<file path="src/rtl/bus_rr_arbiter.sv">
// Round-robin bus arbiter: one-hot grant, one-cycle turnaround between owners,
// and a hold-time watchdog that revokes a grant held for MAX_HOLD cycles.
module bus_rr_arbiter #(
  parameter int N_REQ      = 8,
  parameter int SEL_WIDTH  = 3,
  parameter int MAX_HOLD   = 256,
  parameter int HOLD_WIDTH = 9
) (
  input  logic                 clk,
  input  logic                 rst,
  input  logic [N_REQ-1:0]     req,
  output logic [N_REQ-1:0]     ack,
  output logic [SEL_WIDTH-1:0] sel,
  output logic                 bus_busy,
  output logic                 timeout,
  output logic [SEL_WIDTH-1:0] timeout_id
);

  // state   | meaning
  // S_IDLE  | no owner; grant the next requester after last owner
  // S_GRANT | sel owns the bus; watch for release or hold expiry
  // S_TURN  | one dead cycle so two owners never drive the bus together
  typedef enum logic [1:0] {S_IDLE, S_GRANT, S_TURN} state_t;

  state_t                r_state;
  logic [SEL_WIDTH-1:0]  r_last;
  logic [HOLD_WIDTH-1:0] r_hold;

  logic [SEL_WIDTH-1:0]  w_start;
  logic [N_REQ-1:0]      w_rot;
  logic [SEL_WIDTH-1:0]  w_off;
  logic [SEL_WIDTH:0]    w_sum;
  logic [SEL_WIDTH-1:0]  w_winner;
  logic                  w_found;
  logic                  w_hold_max;

  // Rotate req so the requester just after the last owner sits at bit 0.
  always_comb begin
    w_start  = (r_last == SEL_WIDTH'(N_REQ - 1)) ? '0 : r_last + 1'b1;
    w_rot    = N_REQ'({req, req} >> w_start);
    w_found  = 1'b0;
    w_off    = '0;
    for (int i = N_REQ - 1; i >= 0; i--) begin
      if (w_rot[i]) begin
        w_found = 1'b1;
        w_off   = SEL_WIDTH'(i);
      end
    end
    w_sum = {1'b0, w_start} + {1'b0, w_off};
    if (w_sum >= (SEL_WIDTH + 1)'(N_REQ))
      w_winner = SEL_WIDTH'(w_sum - (SEL_WIDTH + 1)'(N_REQ));
    else
      w_winner = w_sum[SEL_WIDTH-1:0];
  end

  assign w_hold_max = (MAX_HOLD != 0) && (r_hold == HOLD_WIDTH'(MAX_HOLD));

  always_ff @(posedge clk) begin
    if (rst) begin
      r_state    <= S_IDLE;
      r_last     <= SEL_WIDTH'(N_REQ - 1);
      r_hold     <= '0;
      ack        <= '0;
      sel        <= '0;
      bus_busy   <= 1'b0;
      timeout    <= 1'b0;
      timeout_id <= '0;
    end else begin
      timeout <= 1'b0;
      case (r_state)
        S_IDLE: begin
          if (w_found) begin
            ack      <= N_REQ'(1) << w_winner;
            sel      <= w_winner;
            bus_busy <= 1'b1;
            r_last   <= w_winner;
            r_hold   <= HOLD_WIDTH'(1);
            r_state  <= S_GRANT;
          end
        end
        S_GRANT: begin
          // Release takes priority over an expiry on the same edge.
          if (!req[sel]) begin
            ack      <= '0;
            bus_busy <= 1'b0;
            r_state  <= S_TURN;
          end else if (w_hold_max) begin
            ack        <= '0;
            bus_busy   <= 1'b0;
            timeout    <= 1'b1;
            timeout_id <= sel;
            r_state    <= S_TURN;
          end else begin
            r_hold <= r_hold + 1'b1;
          end
        end
        S_TURN:  r_state <= S_IDLE;
        default: r_state <= S_IDLE;
      endcase
    end
  end

endmodule

</file>
<file path="config.mk">
export PLATFORM = asap7
export DESIGN_NAME = bus_rr_arbiter
export DESIGN_NICKNAME = d
export VERILOG_FILES = /design/src/rtl/bus_rr_arbiter.sv
export SDC_FILE = /design/constraint.sdc
export NUM_CORES = 1
export LEC_CHECK = 0
export ABC_AREA = 1
export BUFFER_PORTS_ARGS = -buffer_cell BUFx3_ASAP7_75t_R
export CELL_PAD_IN_SITES_DETAIL_PLACEMENT = 0
export CELL_PAD_IN_SITES_GLOBAL_PLACEMENT = 1
export CORE_MARGIN = 1
export CORE_UTILIZATION = 45
export CORNER = TC
export DETAILED_ROUTE_END_ITERATION = 8
export PLACE_DENSITY = 0.75
export SYNTH_ARGS = -nofsm -noshare
export SYNTH_HDL_FRONTEND = slang
export SYNTH_SLANG_ARGS = --single-unit
</file>
<file path="constraint.sdc">
# times in ps, capacitances in fF
create_clock -name clk -period 815 [get_ports clk]
set_input_delay 81.5 -clock clk [delete_from_list [all_inputs] [get_ports clk]]
set_output_delay 81.5 -clock clk [all_outputs]
set_load 5 [all_outputs]
</file>
# Yosys cells after proc, flatten, opt, wreduce, memory -nomap -nowiden

Index checks and enable logic that the tools add are counted.

Bits in registers: 30
Bits of input ports: 10
Output and inout port bits: 16
Logic and storage cells: 70

Add/sub/neg operators: 4
$lt $le $gt $ge: 2
Equality and inequality tests: 7
Shift-type cells: 2
Muxes and demuxes: 37
Bitwise operators: 2
Reduce and logical (&&, ||, !) cells: 8

Operator list:

| operator                                                             | number |
|---|---|
| 3-bit two-way mux                                                    | 10 |
| 9-bit two-way mux                                                    | 3 |
| 8-bit two-way mux                                                    | 3 |
| 9-bit one-hot mux with 2 select lines                                | 1 |
| 8-bit one-hot mux with 2 select lines                                | 1 |
| 16-bit by 3-bit >> shifter with 8-bit output                         | 1 |
| 1-bit two-way mux                                                    | 13 |
| 9-bit by 1-bit adder with 9-bit output, second input constant        | 1 |
| 9-bit equality test, second input constant                           | 1 |
| 1-bit by 3-bit left shift with 8-bit output, first input constant    | 1 |
| 2-bit two-way mux                                                    | 3 |
| 2-bit != test, second input constant                                 | 3 |
| 3-bit AND reduction                                                  | 2 |
| 3-bit by 3-bit adder with 4-bit output                               | 1 |
| 4-bit greater-or-equal comparator, second input constant             | 1 |
| 3-bit by 4-bit < comparator with 1-bit output, second input constant | 1 |
| 2-bit one-hot mux with 2 select lines                                | 1 |
| 2-bit AND reduction                                                  | 2 |
| 4-bit AND reduction                                                  | 1 |
| 3-bit by 1-bit adder with 3-bit output, second input constant        | 1 |
| 1-bit binary-select mux with 3-bit select                            | 1 |
| 3-bit equality test, second input constant                           | 1 |
| 3-bit != test, second input constant                                 | 1 |
| 3-bit OR reduction                                                   | 1 |
| other kinds (6)                                                      | 7 |

# Depth between registers and ports, before layout

Gate-level depths: netlist of the first run.

Depth after elaboration: 17
Gate-level depth with buffers: 20
Gate-level depth less buffers: 19

# Least setup slack after synthesis of the first run

No wires, ideal clock.

Kind: flip-flop to flip-flop
Start point: reg r_last[0]
End point: reg ack[0]
Setup time: 21.5 ps
Arrival: 460.5 ps
Required time: 793.5 ps
Path slack: 333.0 ps
Stages on the path, launching flop included: 21
Path buffers: 2
Clock period less this slack: 482.0 ps
Path through: DFFHQNx1 BUFx6f BUFx12f NOR2x2 NOR2x2 NAND2x1 AND3x1 NOR2x2 INVx1 AOI21x1 OAI21x1 NAND3x1 INVx1 FAx1 XOR2x2 INVx1 AO21x1 NAND2x1 AND2x2 NAND3x1 AOI21x1

Cells in the longest elaborated chain, start to end: 17
Elaborated cells on any way between the ends: 29

Ends and longest elaborated chain:

| what                                                                                             | line   | RTL |
|---|---|---|
| start, declared                                                                                  | 26     | `logic [SEL_WIDTH-1:0] r_last;` |
| start signal, assigned                                                                           | 61     | `r_last <= SEL_WIDTH'(N_REQ - 1);` |
| start signal, assigned                                                                           | 76     | `r_last <= w_winner;` |
| 3-bit by 1-bit adder with 3-bit output or 3-bit equality test (tied branches)                    | 39     | `w_start = (r_last == SEL_WIDTH'(N_REQ - 1)) ? '0 : r_last + 1'b1;` |
| 3-bit two-way mux (*)                                                                            | 39     |  |
| 16-bit by 3-bit >> shifter with 8-bit output                                                     | 40     | `w_rot = N_REQ'({req, req} >> w_start);` |
| 3-bit two-way mux (8 in a row)                                                                   | 44     | `if (w_rot[i]) begin` |
| 3-bit by 3-bit adder with 4-bit output                                                           | 49     | `w_sum = {1'b0, w_start} + {1'b0, w_off};` |
| 4-bit greater-or-equal comparator or 3-bit by 1-bit subtractor with 3-bit output (tied branches) | 50, 51 |  |
| 3-bit two-way mux                                                                                | 50     | `if (w_sum >= (SEL_WIDTH + 1)'(N_REQ))` |
| 1-bit by 3-bit left shift with 8-bit output                                                      | 73     | `ack <= N_REQ'(1) << w_winner;` |
| 8-bit two-way mux                                                                                | 72     | `if (w_found) begin` |
| 8-bit one-hot mux with 2 select lines                                                            | 70     | `case (r_state)` |
| end signal, assigned                                                                             | 73     |  |
| end, declared                                                                                    | 12     | `output logic [N_REQ-1:0] ack,` |

Every way passes the cells marked *; elsewhere a longest branch is shown, timed or not. The select of a mux whose other input is x is not followed.
A chain may end at the register's enable or synchronous reset.

# Final worst setup path of the first run

Start point: reg r_last[0]
End point: reg ack[6]

Same word-level chain as after synthesis.

==> results of run 1 <==
[layout by cell type, fill, tap and decap left out, types with 11 or more instances in the layout]
cell,Yosys,final
AOI21x1,33,33
BUFx3,0,26
NAND3x1,11,11
NOR2x2,14,14
OA21x2,18,18
OAI21x1,22,22
INVx1,50,50
AND2x2,13,13
NOR2x1,42,42
AND3x1,12,12
NAND2x1,39,39
DFFHQNx1,30,30
[per-stage QoR]
stage                     instance area (µm²)  std cells
final                                    41.8        423
after floorplan                          38.7        334
after global placement                   41.0        415
after detailed placement                 41.0        415
after CTS                                41.8        423
after global routing                     41.8        423
[logic make-up (layout without fill, tap and decap cells)]
kind of cell	after synthesis	count (layout)	share of synthesized area, %
adders and majority gates	1	1	0.527
xor gates and xnor gates	10	10	4.14
AOI/OAI and AO/OA	82	82	23.3
DFF	30	30	22.6
buffers and inverters	64	85	10.9
and+or+nand+nor	147	147	38.5
[cell usage after synthesis (all sizes together)]
library cell	instances	share of area [%]
AND2	15	3.7
AND3	16	3.8
AO21	9	2.0
AOI21	33	9.9
BUF	13	5.0
DFFHQN	30	23
FA	1	0.53
INV	51	5.8
NAND2	42	9.9
NAND3	11	4.6
NOR2	56	15
OA21	18	4.7
OAI21	22	6.6
OR2	1	0.30
OR3	3	0.68
OR4	2	0.53
OR5	1	0.30
XNOR2	2	0.83
XOR2	8	3.3
[cell type report]
cell class | count | share of cell area [%]
multi-input combinational | 240 | 61.7
sequential | 30 | 20.9
tap | 68 | 4.75
inverter | 51 | 5.41
timing repair buffer | 26 | 5.44
clock buffer | 8 | 1.81
[worst max-delay path by stage]
stage          slack [ps]       from      to
2_1_floorplan         333  r_last[0]  ack[0]
3_3_place_gp          250  r_last[0]  sel[1]
4_1_cts               243  r_last[0]  ack[6]
3_5_place_dp          246  r_last[0]  sel[1]
5_1_grt               219  r_last[0]  sel[1]
6_report              246  r_last[0]  ack[6]
[registers in the layout (all words and copies together), names as in the netlist]
register    cells
sel             3
timeout_id      3
ack             8
r_state         2
bus_busy        1
r_last          3
r_hold          9
timeout         1
[worst max-delay path: stages, from the launching register on]
cell and delay (ps):
DFFHQNx1 78, BUFx3 56, NOR2x1 31, XOR2x2 61, AND3x1 37, NOR2x2 20
INVx1 15, AOI21x1 11, OAI21x1 21, NAND3x1 16, INVx1 18, FAx1 21
XOR2x2 42, INVx1 12, AO21x1 25, NAND2x1 18, NOR2x1 30, NAND3x1 35
AOI21x1 12
[routing by layer]
metal  share of wire [%]  up-vias  global-route usage [%]
M3                    45       60                    12.3
M6                     0        0                       0
M7                     0        -                       0
M1                     -     1094                       -
M5                   2.4        0                    1.37
M2                    47     1394                    16.5
M4                   4.6       19                    1.94
==> impl_metrics.json, run 1 <==
{
  "r2r_cells": 18,
  "syn_to_final_growth_pct": 7.91,
  "seq_area_frac_synth_pct": 22.6,
  "min_to": "sel[2]",
  "vias": 2567,
  "cts-resized-gates": 0,
  "layout.nets": 365,
  "ys_seq_elements": 30,
  "rrSetupSlack_ps": 246,
  "fmax_mhz": 1760,
  "maxCapViolations": 0,
  "port_buffers": 25,
  "whs_ps": 56.9,
  "final_util_pct": 49.3,
  "start_util_pct": 45.7,
  "grt.total_usage_pct": 6.59,
  "hold_violations": 0,
  "r2r_end": "ack[6]",
  "multi_input_area_um2": 25.8,
  "std_cell_rows": 34,
  "worstHoldStart": "rst",
  "grt-ovfl-total": 0,
  "syn_avg_cell_area_um2": 0.116,
  "critPathMaxFanout": 18,
  "routed_via_density": 6.07,
  "hp-class": "input pin to flop",
  "clockBufferDepth": 2,
  "worstReg2RegStart": "r_last[0]",
  "postCtsSetupRepairBufs": 0,
  "timing.final.crit_share_pct": 69.9,
  "path_clk_slew_ps": 29,
  "worst_clock_skew_ps": 5.16,
  "fp.dieArea_um2": 127,
  "wl_m2_um": 299,
  "drive_gt1_share_pct": 28.2,
  "tns_ps": 0,
  "drt.antenna.violating_nets": 0,
  "run_status": "finished clean",
  "cp_data_required_time_ps": 858,
  "start_kind": "flop",
  "wl_per_cell_um": 1.49,
  "clock-sinks": 30,
  "dieWidth_um": 11.3,
  "fp.dieH_um": 11.3,
  "grt_max_degree": 19,
  "grt_pass1_vias": 2504,
  "crit_type": "flop to flop",
  "yosysWarningCount": 1,
  "nFillCells": 480,
  "setup_violations": 0,
  "cts-root-buf": "BUFx2",
  "rsz0062_at_grt": "no",
  "diodes": 0,
  "first_pass_iters": 3,
  "clock_latency_ps": 50,
  "m3_wirelength_um": 285,
  "synth_area_um2": 38.7,
  "place_ws_ps": 246,
  "arrival_ps": 613,
  "synthCells": 334,
  "grt_pass1_wl_um": 1090,
  "cts_buffers": 5,
  "final_max_slew_viol_count": 0,
  "gp_congestion": 0.549,
  "fin_crit_ps": 569,
  "whs_path_depth": 2,
  "seq_area_um2": 8.75,
  "syn_nets": 345,
  "slew_headroom_pct": 62.5,
  "worstMarginPinSlew_ps": 120,
  "postRouteWirelength_um": 630,
  "cts_hold_buffers": 0,
  "cts_htree_levels": 2,
  "synth_cell_type_count": 28,
  "hpwl_um": 506,
  "end_kind": "flop",
  "m4_length_um": 29,
  "core_um2": 84.8,
  "drc_errors": 0,
  "cts_tree": "done",
  "top_level_ports": 26,
  "drtIter0Drc": 43,
  "finalWorstSetupSlack_ps": 246
}
Power of run 1 is not shown: default switching activity piles up to over one toggle a cycle in this logic, so the estimate is an artifact.
==> run 2, diff against run 1 <==
--- a/config.mk
+++ b/config.mk
@@ -5,7 +5,7 @@
 export SDC_FILE = /design/constraint.sdc
 export NUM_CORES = 1
 export LEC_CHECK = 0
-export ABC_AREA = 1
+export ABC_AREA = 0
 export BUFFER_PORTS_ARGS = -buffer_cell BUFx3_ASAP7_75t_R
 export CELL_PAD_IN_SITES_DETAIL_PLACEMENT = 0
 export CELL_PAD_IN_SITES_GLOBAL_PLACEMENT = 1
@@ -13,7 +13,7 @@
 export CORE_UTILIZATION = 45
 export CORNER = TC
 export DETAILED_ROUTE_END_ITERATION = 8
-export PLACE_DENSITY = 0.75
+export PLACE_DENSITY = 0.74
 export SYNTH_ARGS = -nofsm -noshare
 export SYNTH_HDL_FRONTEND = slang
 export SYNTH_SLANG_ARGS = --single-unit
==> constraint.sdc (replaced) <==
# times in ps, capacitances in fF
create_clock -name clk -period 570 [get_ports clk]
set_input_delay 57 -clock clk [delete_from_list [all_inputs] [get_ports clk]]
set_output_delay 57 -clock clk [all_outputs]
set_load 5 [all_outputs]
==> run 2 against run 1 <==
  * Worst hold slack got worse by 29 ps
  * Largest cell class unchanged
  * Setup slack got worse by 200 ps
  * Highest routed layer unchanged
  * Core utilization rose by 2.6 points
==> impl_metrics.json, run 2 <==
{
  "core_um2": 77.0,
  "dpl.cell_count": 367,
  "clock-sinks": 30,
  "postCtsSetupRepairBufs": 0,
  "rrSetupSlack_ps": 41,
  "final_max_slew_viol_count": 0,
  "largest_register_ffs": 9,
  "grt-ovfl-total": 0,
  "fin_area_um2": 39.9,
  "drtIter0Drc": 79,
  "first_pass_iters": 4,
  "layout.nets": 321,
  "arrival_ps": 567,
  "worst_clock_skew_ps": 5.42,
  "fmax_mhz": 1890,
  "cts_htree_levels": 2,
  "crit_type": "flop to flop",
  "cts_hold_buffers": 0,
  "place_area_um2": 39.4,
  "grtUsagem2_pct": 19.1,
  "cts-resized-gates": 0,
  "top_level_ports": 26,
  "fp.dieH_um": 11.0,
  "synth_area_um2": 36.3,
  "ys_async_sr_fraction_pct": 0,
  "fp.dieArea_um2": 121,
  "hpwl_um": 574,
  "nFillCells": 432,
  "hold_violations": 0,
  "clockBufferDepth": 2,
  "ir_drop_mv": 2.65,
  "cts_tree": "done",
  "ys_seq_elements": 30,
  "synth_cell_type_count": 39,
  "tns_ps": 0,
  "drive_gt1_share_pct": 42.3,
  "clock_latency_ps": 52,
  "syn_to_final_growth_pct": 9.87,
  "rsz0062_at_grt": "no",
  "run_status": "finished clean",
  "yosysMostFrequentCell": "INVx1",
  "biggestRegsByFlops": "r_hold: 9 flops, ack: 8 flops",
  "grt_max_degree": 19,
  "synth-main-ff-cell": "DFFHQNx1",
  "yosysTopAreaCell": "DFFHQNx1",
  "std_cell_rows": 32,
  "slew_headroom_pct": 70.5,
  "grt.total_usage_pct": 7.54,
  "vias": 2834,
  "diodes": 0,
  "drc_errors": 0,
  "busiest_layer": "M2",
  "seq_area_frac_synth_pct": 24.1,
  "fin_crit_ps": 529,
  "cellPowerDensity_nw_per_um2": 12300,
  "synth_top_area_share_pct": 24.1,
  "finalWorstSetupSlack_ps": 41.0,
  "seq_area_um2": 8.75,
  "yosys-top-cells-count": "INVx1, DFFHQNx1, OA211x2",
  "maxCapViolations": 0,
  "grt_use_m3_pct": 14.2,
  "gp_congestion": 0.567,
  "routed_via_density": 7.58,
  "synthCells": 289,
  "wl_per_cell_um": 1.99,
  "grt_pass1_wl_um": 1210,
  "p_leak_uw": 0.0319,
  "timing.final.crit_share_pct": 92.8,
  "hp-class": "input pin to flop",
  "syn_nets": 300,
  "end_kind": "flop",
  "grt_use_m4_pct": 1.62,
  "largest_register": "r_hold",
  "drt.antenna.violating_nets": 0,
  "cp_data_required_time_ps": 608,
  "critPathMaxFanout": 17,
  "start_kind": "flop",
  "start_util_pct": 47.2,
  "worstMarginPinSlew_ps": 94.5,
  "synth_area_leaders": "DFFHQNx1, AO211x2, OA211x2",
  "place_ws_ps": 48.3,
  "cts-root-buf": "BUFx2",
  "postRouteWirelength_um": 743,
  "cts_buffers": 5,
  "final_cells": 374,
  "grt_pass1_vias": 2574,
  "multi_input_area_um2": 24.6,
  "port_buffers": 25,
  "setup_violations": 0,
  "yosysWarningCount": 1,
  "syn_avg_cell_area_um2": 0.126,
  "path_clk_slew_ps": 32,
  "final_common_cell": "INVx1",
  "layout_common_cells": "INVx1, OA211x2, DFFHQNx1",
  "dieWidth_um": 11.0
}
[run 2: changes by cell type after synthesis, sizes merged, moves of 11 or more]
| cell | before | now |
|---|---|---|
| NOR2 | 56 | 13 |
| NAND2 | 42 | 11 |
| OA211 | 0 | 30 |
| AOI21 | 33 | 6 |
| AO211 | 0 | 17 |
| OAI21 | 22 | 5 |
| INV | 51 | 36 |
| OR3 | 3 | 14 |
[run 2: worst paths after layout]
path / from / cells after the start / endpoint
setup / recovery: r_last[1] / 12 / ack[6]
hold reg to reg: r_hold[5] / 1 / r_hold[5]
setup reg to reg: r_last[1] / 12 / ack[6]
hold / removal: rst / 2 / bus_busy
[run 2: layer usage]
layer	vias up	routed length [µm]
M2	1550	327
M5	0	14
M3	143	346
M4	12	55
M6	0	0
M7	-	0
M1	1129	-
[run 2: cell families after synthesis]
kind of cell    after synthesis  share of synthesized area, %
fa+ha+maj                     1                         0.562
compound gates              100                          37.7
flops                        30                          24.1
simple gates                101                          26.8
xor+xnor                      6                          2.65
buf+inv                      51                          8.23
[run 2: area by class of cell]
type                    instances  share of cell area [%]
clock buffers                   6                    1.21
clock inverters                 1                   0.183
inverters                      36                    4.05
multi-input cells             208                    61.6
flip-flops and latches         30                    21.9
well taps                      64                    4.67
repair buffers                 29                    6.36
[run 2: stage by stage]
stage	utilization, %	total power, µW	hold slack [ps]
4_1_cts	51.9	492	25.4
2_1_floorplan	-	421	54.3
3_5_place_dp	51.1	459	57.8
6_report	51.9	492	27.6
5_1_grt	51.9	512	24.3
3_3_place_gp	51.1	459	56.2
[run 2: power breakdown]
part	internal [µW]	switching (µW)	leakage, µW
logic	162	193	0.0247
clock network	12.8	22.1	0.000554
registers	86.7	14.0	0.00665
total	262	230	0.0319
[run 2: worst max-delay path, stage by stage (launching register included)]
cell	delay, ps
DFFHQNx1	95
INVx2	45
OA211x2	47
OR5x1	48
AO32x1	40
AO32x1	40
AND3x1	25
FAx1	25
XNOR2x2	43
INVx1	9
OR4x1	23
AND4x1	41
AO32x2	31
No activity file was read; power rests on OpenSTA's default activity.
==> run 3, diff against run 2 <==
--- a/config.mk
+++ b/config.mk
@@ -9,11 +9,11 @@
 export BUFFER_PORTS_ARGS = -buffer_cell BUFx3_ASAP7_75t_R
 export CELL_PAD_IN_SITES_DETAIL_PLACEMENT = 0
 export CELL_PAD_IN_SITES_GLOBAL_PLACEMENT = 1
-export CORE_MARGIN = 1
 export CORE_UTILIZATION = 45
 export CORNER = TC
 export DETAILED_ROUTE_END_ITERATION = 8
-export PLACE_DENSITY = 0.74
+export PLACE_DENSITY_LB_ADDON = 0.1
+export SKIP_LAST_GASP = 1
 export SYNTH_ARGS = -nofsm -noshare
 export SYNTH_HDL_FRONTEND = slang
 export SYNTH_SLANG_ARGS = --single-unit
==> run 3 against run 2 <==
  * Count of clock-buffer cells in the layout unchanged
  * Die area stayed put
  * Setup slack improved by 4.1 ps
  * Core utilization is the same
  * Non-clock buffer count did not move
  * Combinational power barely moved
  * Critical path type unchanged
  * Global-route usage down 0.12 points
  * Worst hold slack got worse by 0.48 ps
==> impl_metrics.json, run 3 (synthesis gave the netlist of run 2 again) <==
{
  "run_status": "finished clean",
  "gp_congestion": 0.558,
  "clock_latency_ps": 51,
  "drt.antenna.violating_nets": 0,
  "layout.nets": 321,
  "drtIter0Drc": 59,
  "final_cells": 374,
  "path_clk_slew_ps": 30,
  "first_pass_iters": 3,
  "cts_buffers": 5,
  "fin_crit_ps": 525,
  "diodes": 0,
  "cts_htree_levels": 2,
  "grt_pass1_wl_um": 1190,
  "vias": 2783,
  "worst_clock_skew_ps": 4.04,
  "fin_area_um2": 39.9,
  "worstHoldStart": "rst",
  "largest_register": "r_hold",
  "final_max_slew_viol_count": 0,
  "arrival_ps": 564,
  "hold_violations": 0,
  "std_cell_rows": 32,
  "critPathMaxFanout": 14,
  "grt_max_degree": 20,
  "cp_data_required_time_ps": 609,
  "setup_violations": 0,
  "nFillCells": 428,
  "top_level_ports": 26,
  "grt.total_usage_pct": 7.42,
  "timing.final.crit_share_pct": 92.1,
  "worstMarginPinSlew_ps": 92.8,
  "postCtsSetupRepairBufs": 0,
  "dpl.cell_count": 367,
  "hpwl_um": 568,
  "clockBufferDepth": 2,
  "layout_common_cells": "INVx1, OA211x2, DFFHQNx1",
  "start_kind": "flop",
  "syn_to_final_growth_pct": 9.87,
  "cts_hold_buffers": 0,
  "place_area_um2": 39.4,
  "worstReg2RegStart": "r_last[1]",
  "cp-startpoint": "r_last[1]",
  "fmax_mhz": 1910,
  "tns_ps": 0,
  "grt_pass1_vias": 2402,
  "hp-class": "input pin to flop",
  "drc_errors": 0,
  "fp.dieH_um": 11.0,
  "start_util_pct": 47.2,
  "fp.dieArea_um2": 121,
  "maxCapViolations": 0,
  "final_common_cell": "INVx1",
  "rsz0062_at_grt": "no",
  "largest_register_ffs": 9,
  "core_um2": 77.0,
  "end_kind": "flop",
  "drive_gt1_share_pct": 42.3,
  "dieWidth_um": 11.0,
  "slew_headroom_pct": 71.0,
  "grt-ovfl-total": 0,
  "p_leak_uw": 0.0319,
  "clock-sinks": 30,
  "biggestRegsByFlops": "r_hold: 9 flops, ack: 8 flops",
  "port_buffers": 25,
  "cts-resized-gates": 0,
  "routed_via_density": 7.44,
  "cts_tree": "done",
  "postRouteWirelength_um": 727,
  "ir_drop_mv": 2.65,
  "cts-root-buf": "BUFx2",
  "crit_type": "flop to flop",
  "cellPowerDensity_nw_per_um2": 12300,
  "wl_per_cell_um": 1.94
}
==> run 3: cell counts in the layout (fill, tap and decap cells not counted) <==
No cell type changed its count.
==> run 3: report_power, final <==
part           internal (µW)  switching (µW)
sequential              86.7            13.2
combinational            162             194
clock                   12.8            21.8
total                    262             229
==> run 3: worst paths after layout <==
path | end | slack, ps | cells past startpoint
max | ack[7] | 45 | 12
max reg2reg | ack[7] | 45 | 12
min reg2reg | r_hold[5] | 56 | 1
min | bus_busy | 27 | 2
==> run 3: critical path, stage by stage, from the launching register on <==
cell and delay [ps]:
DFFHQNx1 94, OR2x2 39, XNOR2x2 53, OR5x1 49
AO32x1 39, AO32x1 40, AND3x1 25, FAx1 26
XNOR2x2 43, INVx1 9, OR4x1 22, AND4x1 41
AO32x2 32
==> run 3: routing by layer <==
layer | share of wire (%) | wire, µm | track usage [%] | vias to the layer above
M4 | 7.3 | 53 | 2.05 | 13
M7 | 0 | 0 | 0 | -
M6 | 0 | 0 | 0 | 0
M3 | 46 | 337 | 13.9 | 133
M2 | 45 | 325 | 18.7 | 1508
M1 | - | - | - | 1129
M5 | 1.4 | 10 | 1.54 | 0
==> run 3: stage by stage <==
| stage | power, µW | setup slack [ps] | utilization (%) | hold slack [ps] |
|---|---|---|---|---|
| CTS | 491 | 48.6 | 51.9 | 25.2 |
| finish | 491 | 45.1 | 51.9 | 27.1 |
| floorplan | 421 | 90.7 | - | 54.3 |
| global route | 509 | 30.4 | 51.9 | 25.9 |
| global placement | 459 | 53.6 | 51.1 | 56.6 |
| detailed placement | 458 | 48.9 | 51.1 | 57.5 |
==> run 3: area by class of cell <==
type / instances / area (µm²) / share of cell area (%)
clock inverters: 1 / 0.0729 / 0.183
multi-input cells: 208 / 24.6 / 61.6
clock buffers: 6 / 0.481 / 1.21
inverters: 36 / 1.62 / 4.05
flip-flops and latches: 30 / 8.75 / 21.9
well taps: 64 / 1.87 / 4.67
repair buffers: 29 / 2.54 / 6.36
